## src/rtl/alu_pkg.sv

```systemverilog
// Shared opcode map, flag layout, sequencer states and opcode classification helpers
// for the ALU issue/writeback sequencer.
package alu_pkg;

  localparam int DATA_W = 16;

  localparam logic [4:0] OP_ADD   = 5'h01;
  localparam logic [4:0] OP_SUB   = 5'h02;
  localparam logic [4:0] OP_MUL   = 5'h03;
  localparam logic [4:0] OP_AND   = 5'h04;
  localparam logic [4:0] OP_OR    = 5'h05;
  localparam logic [4:0] OP_XOR   = 5'h06;
  localparam logic [4:0] OP_NOT   = 5'h07;
  localparam logic [4:0] OP_DIV   = 5'h08;
  localparam logic [4:0] OP_MOD   = 5'h09;
  localparam logic [4:0] OP_SHL   = 5'h0A;
  localparam logic [4:0] OP_SHR   = 5'h0B;
  localparam logic [4:0] OP_SAR   = 5'h0C;
  localparam logic [4:0] OP_ROL   = 5'h0D;
  localparam logic [4:0] OP_ROR   = 5'h0E;
  localparam logic [4:0] OP_NEG   = 5'h0F;
  localparam logic [4:0] OP_MOV   = 5'h10;
  localparam logic [4:0] OP_MOVI  = 5'h11;
  localparam logic [4:0] OP_CMP   = 5'h12;
  localparam logic [4:0] OP_POW   = 5'h13;
  localparam logic [4:0] OP_LOG2  = 5'h14;
  localparam logic [4:0] OP_LOG10 = 5'h15;
  localparam logic [4:0] OP_SQRT  = 5'h16;
  localparam logic [4:0] OP_EXP   = 5'h17;

  localparam int FLAG_Z = 3;
  localparam int FLAG_N = 2;
  localparam int FLAG_C = 1;
  localparam int FLAG_V = 0;

  typedef enum logic [2:0] {
    ST_IDLE,
    ST_READ,
    ST_FIRE,
    ST_SAMPLE,
    ST_WB
  } state_t;

  function automatic logic op_is_legal(input logic [4:0] op);
    return (op >= OP_ADD) && (op <= OP_EXP);
  endfunction

  function automatic logic op_writes_rd(input logic [4:0] op);
    return op_is_legal(op) && (op != OP_CMP);
  endfunction

  function automatic logic op_updates_flags(input logic [4:0] op);
    return ((op >= OP_ADD) && (op <= OP_NEG)) || (op == OP_CMP);
  endfunction

  function automatic logic op_is_divmod(input logic [4:0] op);
    return (op == OP_DIV) || (op == OP_MOD);
  endfunction

endpackage

```

## src/rtl/alu_regfile.sv

```systemverilog
// General register file: two combinational operand reads, one debug read,
// one synchronous write port, cleared on reset.
module alu_regfile #(
  parameter int NREGS  = 8,
  parameter int REG_AW = 3
) (
  input  logic              clk,
  input  logic              rst,
  input  logic [REG_AW-1:0] rd_addr_a,
  input  logic [REG_AW-1:0] rd_addr_b,
  input  logic [REG_AW-1:0] dbg_addr,
  output logic [15:0]       rd_data_a,
  output logic [15:0]       rd_data_b,
  output logic [15:0]       dbg_data,
  input  logic              we,
  input  logic [REG_AW-1:0] wr_addr,
  input  logic [15:0]       wr_data
);

  logic [15:0] regs_reg [NREGS];

  always_ff @(posedge clk) begin
    if (rst) begin
      for (int i = 0; i < NREGS; i++) begin
        regs_reg[i] <= '0;
      end
    end else if (we) begin
      regs_reg[wr_addr] <= wr_data;
    end
  end

  assign rd_data_a = regs_reg[rd_addr_a];
  assign rd_data_b = regs_reg[rd_addr_b];
  assign dbg_data  = regs_reg[dbg_addr];

endmodule

```

## src/rtl/alu_issue_seq.sv

```systemverilog
// Issue and writeback sequencer in front of a toggle-enabled ALU: accepts one
// instruction, presents operands, toggles enable, samples, writes back.
module alu_issue_seq
  import alu_pkg::*;
#(
  parameter int NREGS         = 8,
  parameter int REG_AW        = 3,
  parameter int SETTLE_CYCLES = 1
) (
  input  logic              clk,
  input  logic              rst,
  input  logic              instr_valid,
  output logic              instr_ready,
  input  logic [4:0]        instr_op,
  input  logic [REG_AW-1:0] instr_rd,
  input  logic [REG_AW-1:0] instr_rs1,
  input  logic [REG_AW-1:0] instr_rs2,
  input  logic              instr_use_imm,
  input  logic [15:0]       instr_imm,
  output logic              alu_enable,
  output logic [4:0]        alu_operation,
  output logic [15:0]       alu_in1,
  output logic [15:0]       alu_in2,
  input  logic [15:0]       alu_data_out,
  input  logic [3:0]        alu_flags,
  output logic              done,
  output logic [15:0]       result,
  output logic [3:0]        flags_q,
  output logic              div_zero_err,
  output logic              illegal_op_err,
  input  logic              err_clr,
  input  logic [REG_AW-1:0] dbg_addr,
  output logic [15:0]       dbg_data
);

  state_t            state_reg;
  logic [3:0]        settle_cnt_reg;
  logic [REG_AW-1:0] rd_reg;
  logic              alu_enable_reg;
  logic [4:0]        alu_operation_reg;
  logic [15:0]       alu_in1_reg;
  logic [15:0]       alu_in2_reg;
  logic              done_reg;
  logic [15:0]       result_reg;
  logic [3:0]        flags_cap_reg;
  logic [3:0]        flags_q_reg;
  logic              div_zero_err_reg;
  logic              illegal_op_err_reg;

  logic [15:0] rf_data_a;
  logic [15:0] rf_data_b;
  logic        rf_we;
  logic        div_zero;
  logic        skip_sample;

  // The ALU leaves stale output on a zero divisor, so that case never trusts it.
  assign div_zero    = op_is_divmod(alu_operation_reg) && (alu_in2_reg == '0);
  assign skip_sample = !op_is_legal(alu_operation_reg) || div_zero;
  assign rf_we       = (state_reg == ST_WB) && op_writes_rd(alu_operation_reg) && !div_zero;

  alu_regfile #(
    .NREGS (NREGS),
    .REG_AW(REG_AW)
  ) u_regfile (
    .clk      (clk),
    .rst      (rst),
    .rd_addr_a(instr_rs1),
    .rd_addr_b(instr_rs2),
    .dbg_addr (dbg_addr),
    .rd_data_a(rf_data_a),
    .rd_data_b(rf_data_b),
    .dbg_data (dbg_data),
    .we       (rf_we),
    .wr_addr  (rd_reg),
    .wr_data  (result_reg)
  );

  always_ff @(posedge clk) begin
    if (rst) begin
      state_reg          <= ST_IDLE;
      settle_cnt_reg     <= '0;
      rd_reg             <= '0;
      alu_enable_reg     <= 1'b0;
      alu_operation_reg  <= '0;
      alu_in1_reg        <= '0;
      alu_in2_reg        <= '0;
      done_reg           <= 1'b0;
      result_reg         <= '0;
      flags_cap_reg      <= '0;
      flags_q_reg        <= '0;
      div_zero_err_reg   <= 1'b0;
      illegal_op_err_reg <= 1'b0;
    end else begin
      done_reg <= 1'b0;
      // A clear is overridden by an error raised in the same cycle below.
      if (err_clr) begin
        div_zero_err_reg   <= 1'b0;
        illegal_op_err_reg <= 1'b0;
      end
      case (state_reg)
        ST_IDLE: begin
          if (instr_valid) begin
            // Sources are read here, before any writeback of this instruction.
            alu_operation_reg <= instr_op;
            rd_reg            <= instr_rd;
            alu_in1_reg       <= rf_data_a;
            alu_in2_reg       <= instr_use_imm ? instr_imm : rf_data_b;
            state_reg         <= ST_READ;
          end
        end
        ST_READ: begin
          state_reg <= ST_FIRE;
        end
        ST_FIRE: begin
          if (op_is_legal(alu_operation_reg)) begin
            alu_enable_reg <= ~alu_enable_reg;
          end
          settle_cnt_reg <= 4'(SETTLE_CYCLES - 1);
          state_reg      <= ST_SAMPLE;
        end
        ST_SAMPLE: begin
          if (settle_cnt_reg == '0) begin
            if (!skip_sample) begin
              result_reg    <= alu_data_out;
              flags_cap_reg <= alu_flags;
            end
            done_reg  <= 1'b1;
            state_reg <= ST_WB;
          end else begin
            settle_cnt_reg <= settle_cnt_reg - 4'd1;
          end
        end
        ST_WB: begin
          if (!op_is_legal(alu_operation_reg)) begin
            illegal_op_err_reg <= 1'b1;
          end else if (div_zero) begin
            div_zero_err_reg <= 1'b1;
          end else if (op_updates_flags(alu_operation_reg)) begin
            flags_q_reg <= flags_cap_reg;
          end
          state_reg <= ST_IDLE;
        end
        default: begin
          state_reg <= ST_IDLE;
        end
      endcase
    end
  end

  assign instr_ready    = (state_reg == ST_IDLE);
  assign alu_enable     = alu_enable_reg;
  assign alu_operation  = alu_operation_reg;
  assign alu_in1        = alu_in1_reg;
  assign alu_in2        = alu_in2_reg;
  assign done           = done_reg;
  assign result         = result_reg;
  assign flags_q        = flags_q_reg;
  assign div_zero_err   = div_zero_err_reg;
  assign illegal_op_err = illegal_op_err_reg;

endmodule

```

## config.mk

```make
export PLATFORM = asap7
export DESIGN_NAME = alu_issue_seq
export DESIGN_NICKNAME = d
export VERILOG_FILES = /design/src/rtl/alu_pkg.sv /design/src/rtl/alu_regfile.sv /design/src/rtl/alu_issue_seq.sv
export SDC_FILE = /design/constraint.sdc
export NUM_CORES = 1
export LEC_CHECK = 0
export ABC_CLOCK_PERIOD_IN_PS = 210
export BUFFER_PORTS_ARGS = -buffer_cell BUFx2_ASAP7_75t_R
export CORE_UTILIZATION = 30
export CORNER = BC
export CTS_CLUSTER_DIAMETER = 25
export DETAILED_ROUTE_END_ITERATION = 16
export PLACE_DENSITY = 0.54
export SYNTH_ARGS = -nofsm -noshare
export SYNTH_HDL_FRONTEND = slang
export SYNTH_SLANG_ARGS = --single-unit
```

## constraint.sdc

```tcl
# times in ps, capacitances in fF
create_clock -name clk -period 210 [get_ports clk]
set_input_delay 10.5 -clock clk [delete_from_list [all_inputs] [get_ports clk]]
set_output_delay 10.5 -clock clk [all_outputs]
set_load 0.5 [all_outputs]
```

==> results.md, run 1 <==
- Status: finished with violations
- Violated checks: setup timing
- Tightest Pin Transition: 277 ps
- Worst vdd ir: 0.00615 V
- Post-synthesis cell type count: 35
- First-pass GRT wire length: roughly 9200 µm
- Post-Route WL: 6660 µm
- Antenna diodes: 0
- Period Utilization, post-route: 101%
- Sequential power share: 43.6%
- Most frequent cells in the layout: OA211x2, BUFx2, NAND2x1, INVx1, DFFHQNx1
- Total power per unit cell area: between 15000 and 20000 nW/µm²
- DR iter-0 viols: 351
- Slowest cell on crit path: DFFHQNx2
- Worst-skew pair later-pin latency: 64 ps
- CTS Buf Count: 14
- HP Start: rst
- Count of maximum capacitance violations: 0
- Synth warn: 1
- Synthesized area per cell: 0.116 µm²
- Share of layout cells above drive strength 1: between 40% and 50%
- H-tree level count: 1
- Layout Nets: 1970
- Largest register FFs: 128
- Largest net degree at the start of global routing: 72
- R2R Setup Slk: -1 ps
- P&R area growth vs syn: 20.3%
- Vert. Die Dim: 26.9 µm
- Crit path cell chain: INVx2 > OR5x1 > AND5x2 > BUFx6f > AND3x1 > AO21x1
- WL/cell: 3.17 µm
- Setup ws final: -1.31 ps
- Worst r2r path cells: 6
- ANT nets after route: 0
- Syn Nets: 1667
- Post-Place Cell Area: approximately 200 µm²
- Leak: 169 nW
- Max Slew Vio Count: 0
- RSZ-0062 raised after global routing: true
- Num rows: 92
- Vias: 16800
- CP Launch Type: register
- Synth Flop Type: DFFHQNx1
- Number of global-route vias before repair: 14500
- Port Buffers: 135
- Sw Pwr: 1.00 mW
- Number of synthesized register bits: ~200
- Total track usage: 10.3%
- F_max: 4.73 GHz
- Final setup viols: 3
- Detailed-route DRC error count: 0
- Tmin final: roughly 210 ps
- Critical Path Source: alu_operation[4]$_SDFFE_PP0P_
- Routing usage on M3: 22.5%
- Crit-path max FO: 6
- Sw Share: between 20 and 30%
- Total negative slack: -2.07 ps
- GR Util M2: 23.1%
- Final instance area: 224 µm²
- Worst r2r src: alu_operation[4]$_SDFFE_PP0P_
- CP endpoint: u_regfile.regs_reg[6][7]$_SDFFCE_PN0P_
- Power Total: 3.60 mW
- Internal power contribution: 2.60 mW
- Clock power share: 34.8%
- Root Driver: BUFx8
- Async set or reset register ratio after synthesis: 0%
- Buffer levels on the longest clock path: 3
- Final HPWL DP: approximately 4500 µm
- Commonest non-fill, non-tap cell in the layout: OA211x2
- Initial Utilization: 30.1%
- CTS tree: built
- Worst EP required: 263 ps
- Core ar.: 618 µm²
- Post-Syn Area: about 190 µm²
- WP data arrival: 265 ps
- Min-delay worst type: in2reg
- Drt first pass iters: 4
- Pre-CTS setup slack: -11.2 ps
- M4 Use GR: 2.28%
- Critical path class: reg2reg
- Max_slew headroom: 13.4%
- Vias/cell: 8.02
- Clk_skew: 5.54 ps
- I/O Pins: 136
- Combinational power share: 21.6%
- Die footprint: between 700 and 800 µm²
- Die width: around 27 µm
- CTS sink count: about 200
- Crit path largest cell delay: 54 ps
- GRT busiest layer: M2
- Final number of hold-violating endpoints: 0
- CP endpoint kind: register
- Gpl congestion: 0.581
- Clk slew on worst S/H paths: 17 ps
- Post-synthesis sequential area ratio: 31.8%
- Synth Instances: 1609
- Reg2reg end: u_regfile.regs_reg[6][7]$_SDFFCE_PN0P_
- Total gr overflow: 0
## synth_stat cells (all sizes together) (19+ instances only)
cell,count,area share (%)
NAND2,186,9.0
INV,193,4.6
OA211,242,15
OA22,32,2.5
AND3,103,4.8
OA21,19,1.0
AO21,175,8.4
AOI21,34,2.1
DFFHQN,203,32
NOR2,123,5.8
OR3,102,4.8
BUF,143,6.3
## power by group through the flow
stage	sequential [mW]	clock [mW]	combinational, mW
finish	1.57	1.25	0.778
global route	1.57	1.30	0.806
CTS	1.57	1.26	0.756
detailed placement	1.62	0	0.705
global placement	1.62	0	0.704
floorplan	1.61	0	0.512
## cells by family (layout without fill, tap and decap cells)
family / Yosys count / count (layout) / synth area share [%]
flops: 203 / 203 / 31.8
xor+xnor: 2 / 2 / 0.172
compound gates: 523 / 523 / 30.6
simple gates: 545 / 548 / 26.5
buf+inv: 336 / 641 / 11.0
## worst min-delay path by stage
stage	endpoint	cells past startpoint
floorplan	div_zero_err$_SDFF_PP0_	2
finish	u_regfile.regs_reg[4][10]$_SDFFCE_PN0P_	5
global route	u_regfile.regs_reg[4][10]$_SDFFCE_PN0P_	5
detailed placement	illegal_op_err$_SDFF_PP0_	3
global placement	illegal_op_err$_SDFF_PP0_	3
CTS	flags_cap_reg[0]$_SDFFE_PP0P_	5
## stage by stage
step | util [%] | cells | hold slack (ps)
final | 36.3 | 2101 | 2.74
after global routing | 36.3 | 2101 | 0.0791
after CTS | 35.3 | 2053 | 0.500
after detailed placement | 32.4 | 1882 | 32.2
after global placement | 32.4 | 1882 | 31.8
after floorplan | - | 1609 | 17.0
## worst max-delay path, delay by kind of cell (launching register included)
| family | cells | cell delay, ps |
|---|---|---|
| AOI/OAI and AO/OA | 1 | 11 |
| DFF | 1 | 54 |
| buffers and inverters | 2 | 35 |
| and+or+nand+nor | 3 | 93 |
## timing repair
item / in CTS / in global routing
cloned: 1 / 9
hold endpoints to repair: 61 / 0
resized for setup: 38 / 57
setup endpoints to repair: 114 / 144
setup buffers: 44 / 40
hold buffers: 105 / 0
pin swaps: 14 / 45
## final cells by class
type | count | area, µm²
Tap cell | 184 | 5.37
Clock inverter | 3 | 0.248
Timing Repair Buffer | 427 | 37.7
Multi-Input combinational cell | 1073 | 107
Sequential cell | 203 | 59.7
Fill cell | 3101 | 394
Inverter | 193 | 8.69
Clock buffer | 18 | 5.04
## routing by layer
layer	routed length, µm	up-vias
M2	2490	9328
M1	-	6192
M6	0	0
M4	658	173
M7	0	-
M5	189	2
M3	3320	1154
Note: power is estimated with default switching activity, not from simulation.
==> inputs of run 2 (changes only) <==
--- a/config.mk
+++ b/config.mk
@@ -7,11 +7,12 @@
 export LEC_CHECK = 0
 export ABC_CLOCK_PERIOD_IN_PS = 210
 export BUFFER_PORTS_ARGS = -buffer_cell BUFx2_ASAP7_75t_R
-export CORE_UTILIZATION = 30
+export CORE_UTILIZATION = 40
 export CORNER = BC
 export CTS_CLUSTER_DIAMETER = 25
 export DETAILED_ROUTE_END_ITERATION = 16
-export PLACE_DENSITY = 0.54
+export HOLD_SLACK_MARGIN = 6.0
+export PLACE_DENSITY = 0.66
 export SYNTH_ARGS = -nofsm -noshare
 export SYNTH_HDL_FRONTEND = slang
 export SYNTH_SLANG_ARGS = --single-unit
==> results.md, run 2 (synthesized netlist as in run 1, its figures left out) <==
- Status: finished with violations
- Violated checks: setup timing
- Total track usage: roughly an eighth
- Clk_skew: 5.56 ps
- # fillers: ~2300
- Total gr overflow: 0
- CTS Buf Count: 13
- Antenna diodes: 0
- WP data arrival: 268 ps
- P&R area growth vs syn: 19.1%
- Vias/cell: 8.05
- Die width: approximately 24 µm
- Clk slew on worst S/H paths: roughly 14 ps
- Final number of hold-violating endpoints: 0
- Max_slew headroom: 53.0%
- Gpl congestion: 0.618
- Power Total: 3.55 mW
- Final Core Density: 48.3%
- Core ar.: 460 µm²
- Final HPWL DP: 4190 µm
- CP Launch Type: register
- R2R Setup Slk: -3 ps
- CP endpoint kind: register
- I/O Pins: 136
- CTS tree: built
- Port Buffers: roughly 140
- Register area: just under 60 µm²
- Share of layout cells above drive strength 1: 44.0%
- DP Cell Count: 1855
- Layout Nets: 1974
- Sw Pwr: around 1000 µW
- Vert. Die Dim: 23.6 µm
- WL/cell: 2.90 µm
- Clock power share: approximately 34%
- RSZ-0062 raised after global routing: true
- Most frequent cells in the layout: BUFx2, OA211x2, NAND2x1, INVx1, DFFHQNx1
- Root Driver: BUFx8
- Non-Filler Instances: between 2000 and 2500
- Commonest non-fill, non-tap cell in the layout: BUFx2
- Min-delay worst type: in2reg
- Initial Utilization: 40.5%
- Die footprint: 556 µm²
- F_max: ~4.7 GHz
- H-tree level count: 1
- Tmin final: ~210 ps
- Tightest Pin Transition: 150 ps
- Vias: 16700
- First-pass GRT wire length: 8560 µm
- Leak: 164 nW
- Critical path class: reg2reg
- Post-Route WL: 6040 µm
- Post-Place Cell Area: 200 µm²
- Period Utilization, post-route: 101%
- Internal power contribution: 2.57 mW
- Crit-path max FO: 5
- Num rows: 79
- Worst EP required: between 200 and 300 ps
- Setup ws final: -2.90 ps
- Max Slew Vio Count: 0
- Worst-skew pair later-pin latency: approximately 65 ps
- Number of global-route vias before repair: 14300
- ANT nets after route: 0
- Multi-input gate area: 107 µm²
- Largest net degree at the start of global routing: 50
- Hold WS: 7.04 ps
- Worst vdd ir: 0.0134 V
- Sw Share: 27.5%
- Pre-CTS setup slack: -2.58 ps
- Total power per unit cell area: 16000 nW/µm²
- Detailed-route DRC error count: 0
- DR iter-0 viols: 445
- Count of maximum capacitance violations: 0
- Sequential power share: 44.1%
- Total negative slack: -23.7 ps
- Combinational power share: 21.8%
- Buffer levels on the longest clock path: 3
- Drt first pass iters: 4
- Final setup viols: 15
- CTS sink count: 203
- Final instance area: 222 µm²
- Largest register FFs: ~130
## run 2: metal layers
metal	routed length [µm]	track usage (%)	share of wire, %
M7	10	0	0.17
M6	0	0	0
M5	171	2.34	2.8
M4	736	3.20	12
M3	2990	26.4	49
M2	2130	28.0	35
## run 2: power groups by stage
stage | Sequential, mW | Clock [mW] | Combinational [mW]
floorplan | 1.61 | 0 | 0.512
global placement | 1.62 | 0 | 0.682
detailed placement | 1.62 | 0 | 0.684
CTS | 1.57 | 1.20 | 0.759
global route | 1.57 | 1.24 | 0.802
finish | 1.57 | 1.21 | 0.776
## run 2: final timing paths
check | end | from | depth (start not counted)
hold reg to reg | settle_cnt_reg[3]$_SDFFE_PP0P_ | settle_cnt_reg[3]$_SDFFE_PP0P_ | 1
setup / recovery | u_regfile.regs_reg[7][2]$_SDFFCE_PN0P_ | alu_operation[4]$_SDFFE_PP0P_ | 7
setup reg to reg | u_regfile.regs_reg[7][2]$_SDFFCE_PN0P_ | alu_operation[4]$_SDFFE_PP0P_ | 7
hold / removal | result[7]$_SDFFE_PP0P_ | alu_data_out[7] | 5
## run 2: cell type report
cell class,count,share of cell area [%]
sequential,203,26.9
multi-input combinational,1071,48.2
clock buffer,18,2.19
clock inverter,2,0.0920
tap,158,2.08
inverter,193,3.89
timing repair buffer,434,16.7
## run 2: critical path: stages (launching register included)
cell and delay, ps:
DFFHQNx1 41, BUFx3 17, NOR2x1 11, AO221x1 29, OR4x2 40, BUFx2 24, OA211x2 24, AO21x1 16
## run 2: what timing repair did
action                                  in CTS  in global routing
setup buffers                               25                 25
resized for setup                           21                 31
gates cloned                                 1                  6
pin swaps                                   11                 21
hold buffers                               147                  0
hold endpoints to repair                    72                  0
endpoints found under the setup margin      95                106
==> inputs of run 3 (changes only) <==
--- a/config.mk
+++ b/config.mk
@@ -7,6 +7,7 @@
 export LEC_CHECK = 0
 export ABC_CLOCK_PERIOD_IN_PS = 210
 export BUFFER_PORTS_ARGS = -buffer_cell BUFx2_ASAP7_75t_R
+export CORE_ASPECT_RATIO = 1.1
 export CORE_UTILIZATION = 40
 export CORNER = BC
 export CTS_CLUSTER_DIAMETER = 25
==> results.md, run 3 (synthesized netlist as in run 1, its figures left out) <==
- Max_slew headroom: 43.2%
- Most frequent cells in the layout: BUFx2, OA211x2, INVx1, NAND2x1, DFFHQNx1
- # fillers: 2340
- Core ar.: roughly 460 µm²
- Final setup viols: 75
- CP endpoint kind: register
- Largest net degree at the start of global routing: 54
- WL/cell: 2.85 µm
- CTS tree: built
- Worst EP required: 266 ps
- Worst vdd ir: 0.0101 V
- DR iter-0 viols: between 400 and 500
- Post-Route WL: 6040 µm
- Num rows: between 80 and 90
- Vert. Die Dim: 24.6 µm
- Multi-input gate area: 108 µm²
- Worst r2r path cells: 6
- P&R area growth vs syn: 21.0%
- RSZ-0062 raised after global routing: true
- H-tree level count: 1
- WHS Path Cells: 5
- CTS Buf Count: 13
- Buffer levels on the longest clock path: 3
- Die width: 22.6 µm
- Final number of hold-violating endpoints: 0
- M3 wire length: 3000 µm
- Drt first pass iters: 4
- Total track usage: 12.4%
- Final HPWL DP: 4060 µm
- Count of maximum capacitance violations: 0
- Clk slew on worst S/H paths: around 16 ps
- Root Driver: BUFx8
- Routed wl M4: 762 µm
- Tightest Pin Transition: ~180 ps
- Die footprint: 556 µm²
- Min-delay worst type: in2reg
- Initial Utilization: between 40% and 50%
- ANT nets after route: 0
- Largest register FFs: 128
- Hold WS: 10.1 ps
- Crit-path max FO: 6
- Detailed-route DRC error count: 0
- Status: finished with violations
- I/O Pins: approximately 140
- Clk_skew: 7.56 ps
- Gpl congestion: 0.624
- Total gr overflow: 0
- Total power per unit cell area: 15800 nW/µm²
- Violated checks: setup timing
- Antenna diodes: 0
- F_max: 4.62 GHz
- Layout Nets: about 2000
- Vias/cell: 7.95
- Setup ws final: -6.42 ps
- Total negative slack: -170 ps
- Number of global-route vias before repair: between 10000 and 15000
- Commonest non-fill, non-tap cell in the layout: BUFx2
- Share of layout cells above drive strength 1: 45.2%
- Vias: 16800
- CP Launch Type: register
- Leak: between 150 and 200 nW
- Tmin final: about 220 ps
- Port Buffers: 135
- Worst-skew pair later-pin latency: 66 ps
- Max Slew Vio Count: 0
- Final Core Density: 49.0%
- WP data arrival: 272 ps
- CTS sink count: between 200 and 250
- Wl on M2: 2040 µm
- First-pass GRT wire length: about 8500 µm
- Critical path class: reg2reg
- Register area: 59.6 µm²
- Period Utilization, post-route: 103%
## run 3: routing by layer
metal	share of wire, %	up-vias	track usage [%]
M1	-	6262	-
M2	34	9090	27.7
M3	50	1328	26.1
M4	13	163	2.80
M5	3.9	0	3.24
M6	0	0	0
M7	0	-	0
## run 3: critical path: stages, from the launching register on
cell and delay, ps:
DFFHQNx2 56, NOR2x2 14, AO221x1 28, OR4x2 41, BUFx6f 20, OA211x2 24
AO21x1 16
## run 3: worst paths after layout
path                                                                to  slack (ps)                     startpoint
worst min-delay path                           alu_in2[3]$_SDFFE_PP0P_          10                  instr_use_imm
worst min register to register  u_regfile.regs_reg[4][9]$_SDFFCE_PN0P_          37         result[9]$_SDFFE_PP0P_
worst max register to register  u_regfile.regs_reg[7][0]$_SDFFCE_PN0P_          -6  alu_operation[4]$_SDFFE_PP0P_
worst max-delay path            u_regfile.regs_reg[7][0]$_SDFFCE_PN0P_          -6  alu_operation[4]$_SDFFE_PP0P_
## run 3: cell type report
type / count / area share (%)
well taps: 166 / 2.15
clock inverters: 5 / 0.239
clock buffers: 17 / 2.06
flip-flops and latches: 203 / 26.4
multi-input cells: 1073 / 47.7
repair buffers: 462 / 17.6
inverters: 193 / 3.84
## run 3: power by group
part           total [mW]  internal, mW  switching, mW  leakage (nW)
Sequential           1.57          1.53         0.0420          34.6
Combinational       0.783         0.400          0.382           130
Clock                1.22         0.637          0.579          5.02
## run 3: stage by stage
stage / area, µm² / setup WS, ps / std cells / power [mW]
global placement: 199 / -8.33 / 1854 / 2.29
floorplan: 186 / 2.34 / 1609 / 2.12
detailed placement: 199 / -10.4 / 1854 / 2.30
finish: 226 / -6.42 / 2119 / 3.57
global route: 226 / -7.66 / 2119 / 3.63
CTS: 219 / -0.172 / 2062 / 3.54
## run 3: repair_timing
item | in CTS | in global routing
pin swaps | 7 | 52
cloned | 1 | 7
gates resized for setup | 27 | 54
setup buffers | 32 | 51
hold buffers | 153 | 0
hold endpoints to repair | 68 | 0
setup endpoints to repair | 106 | 121
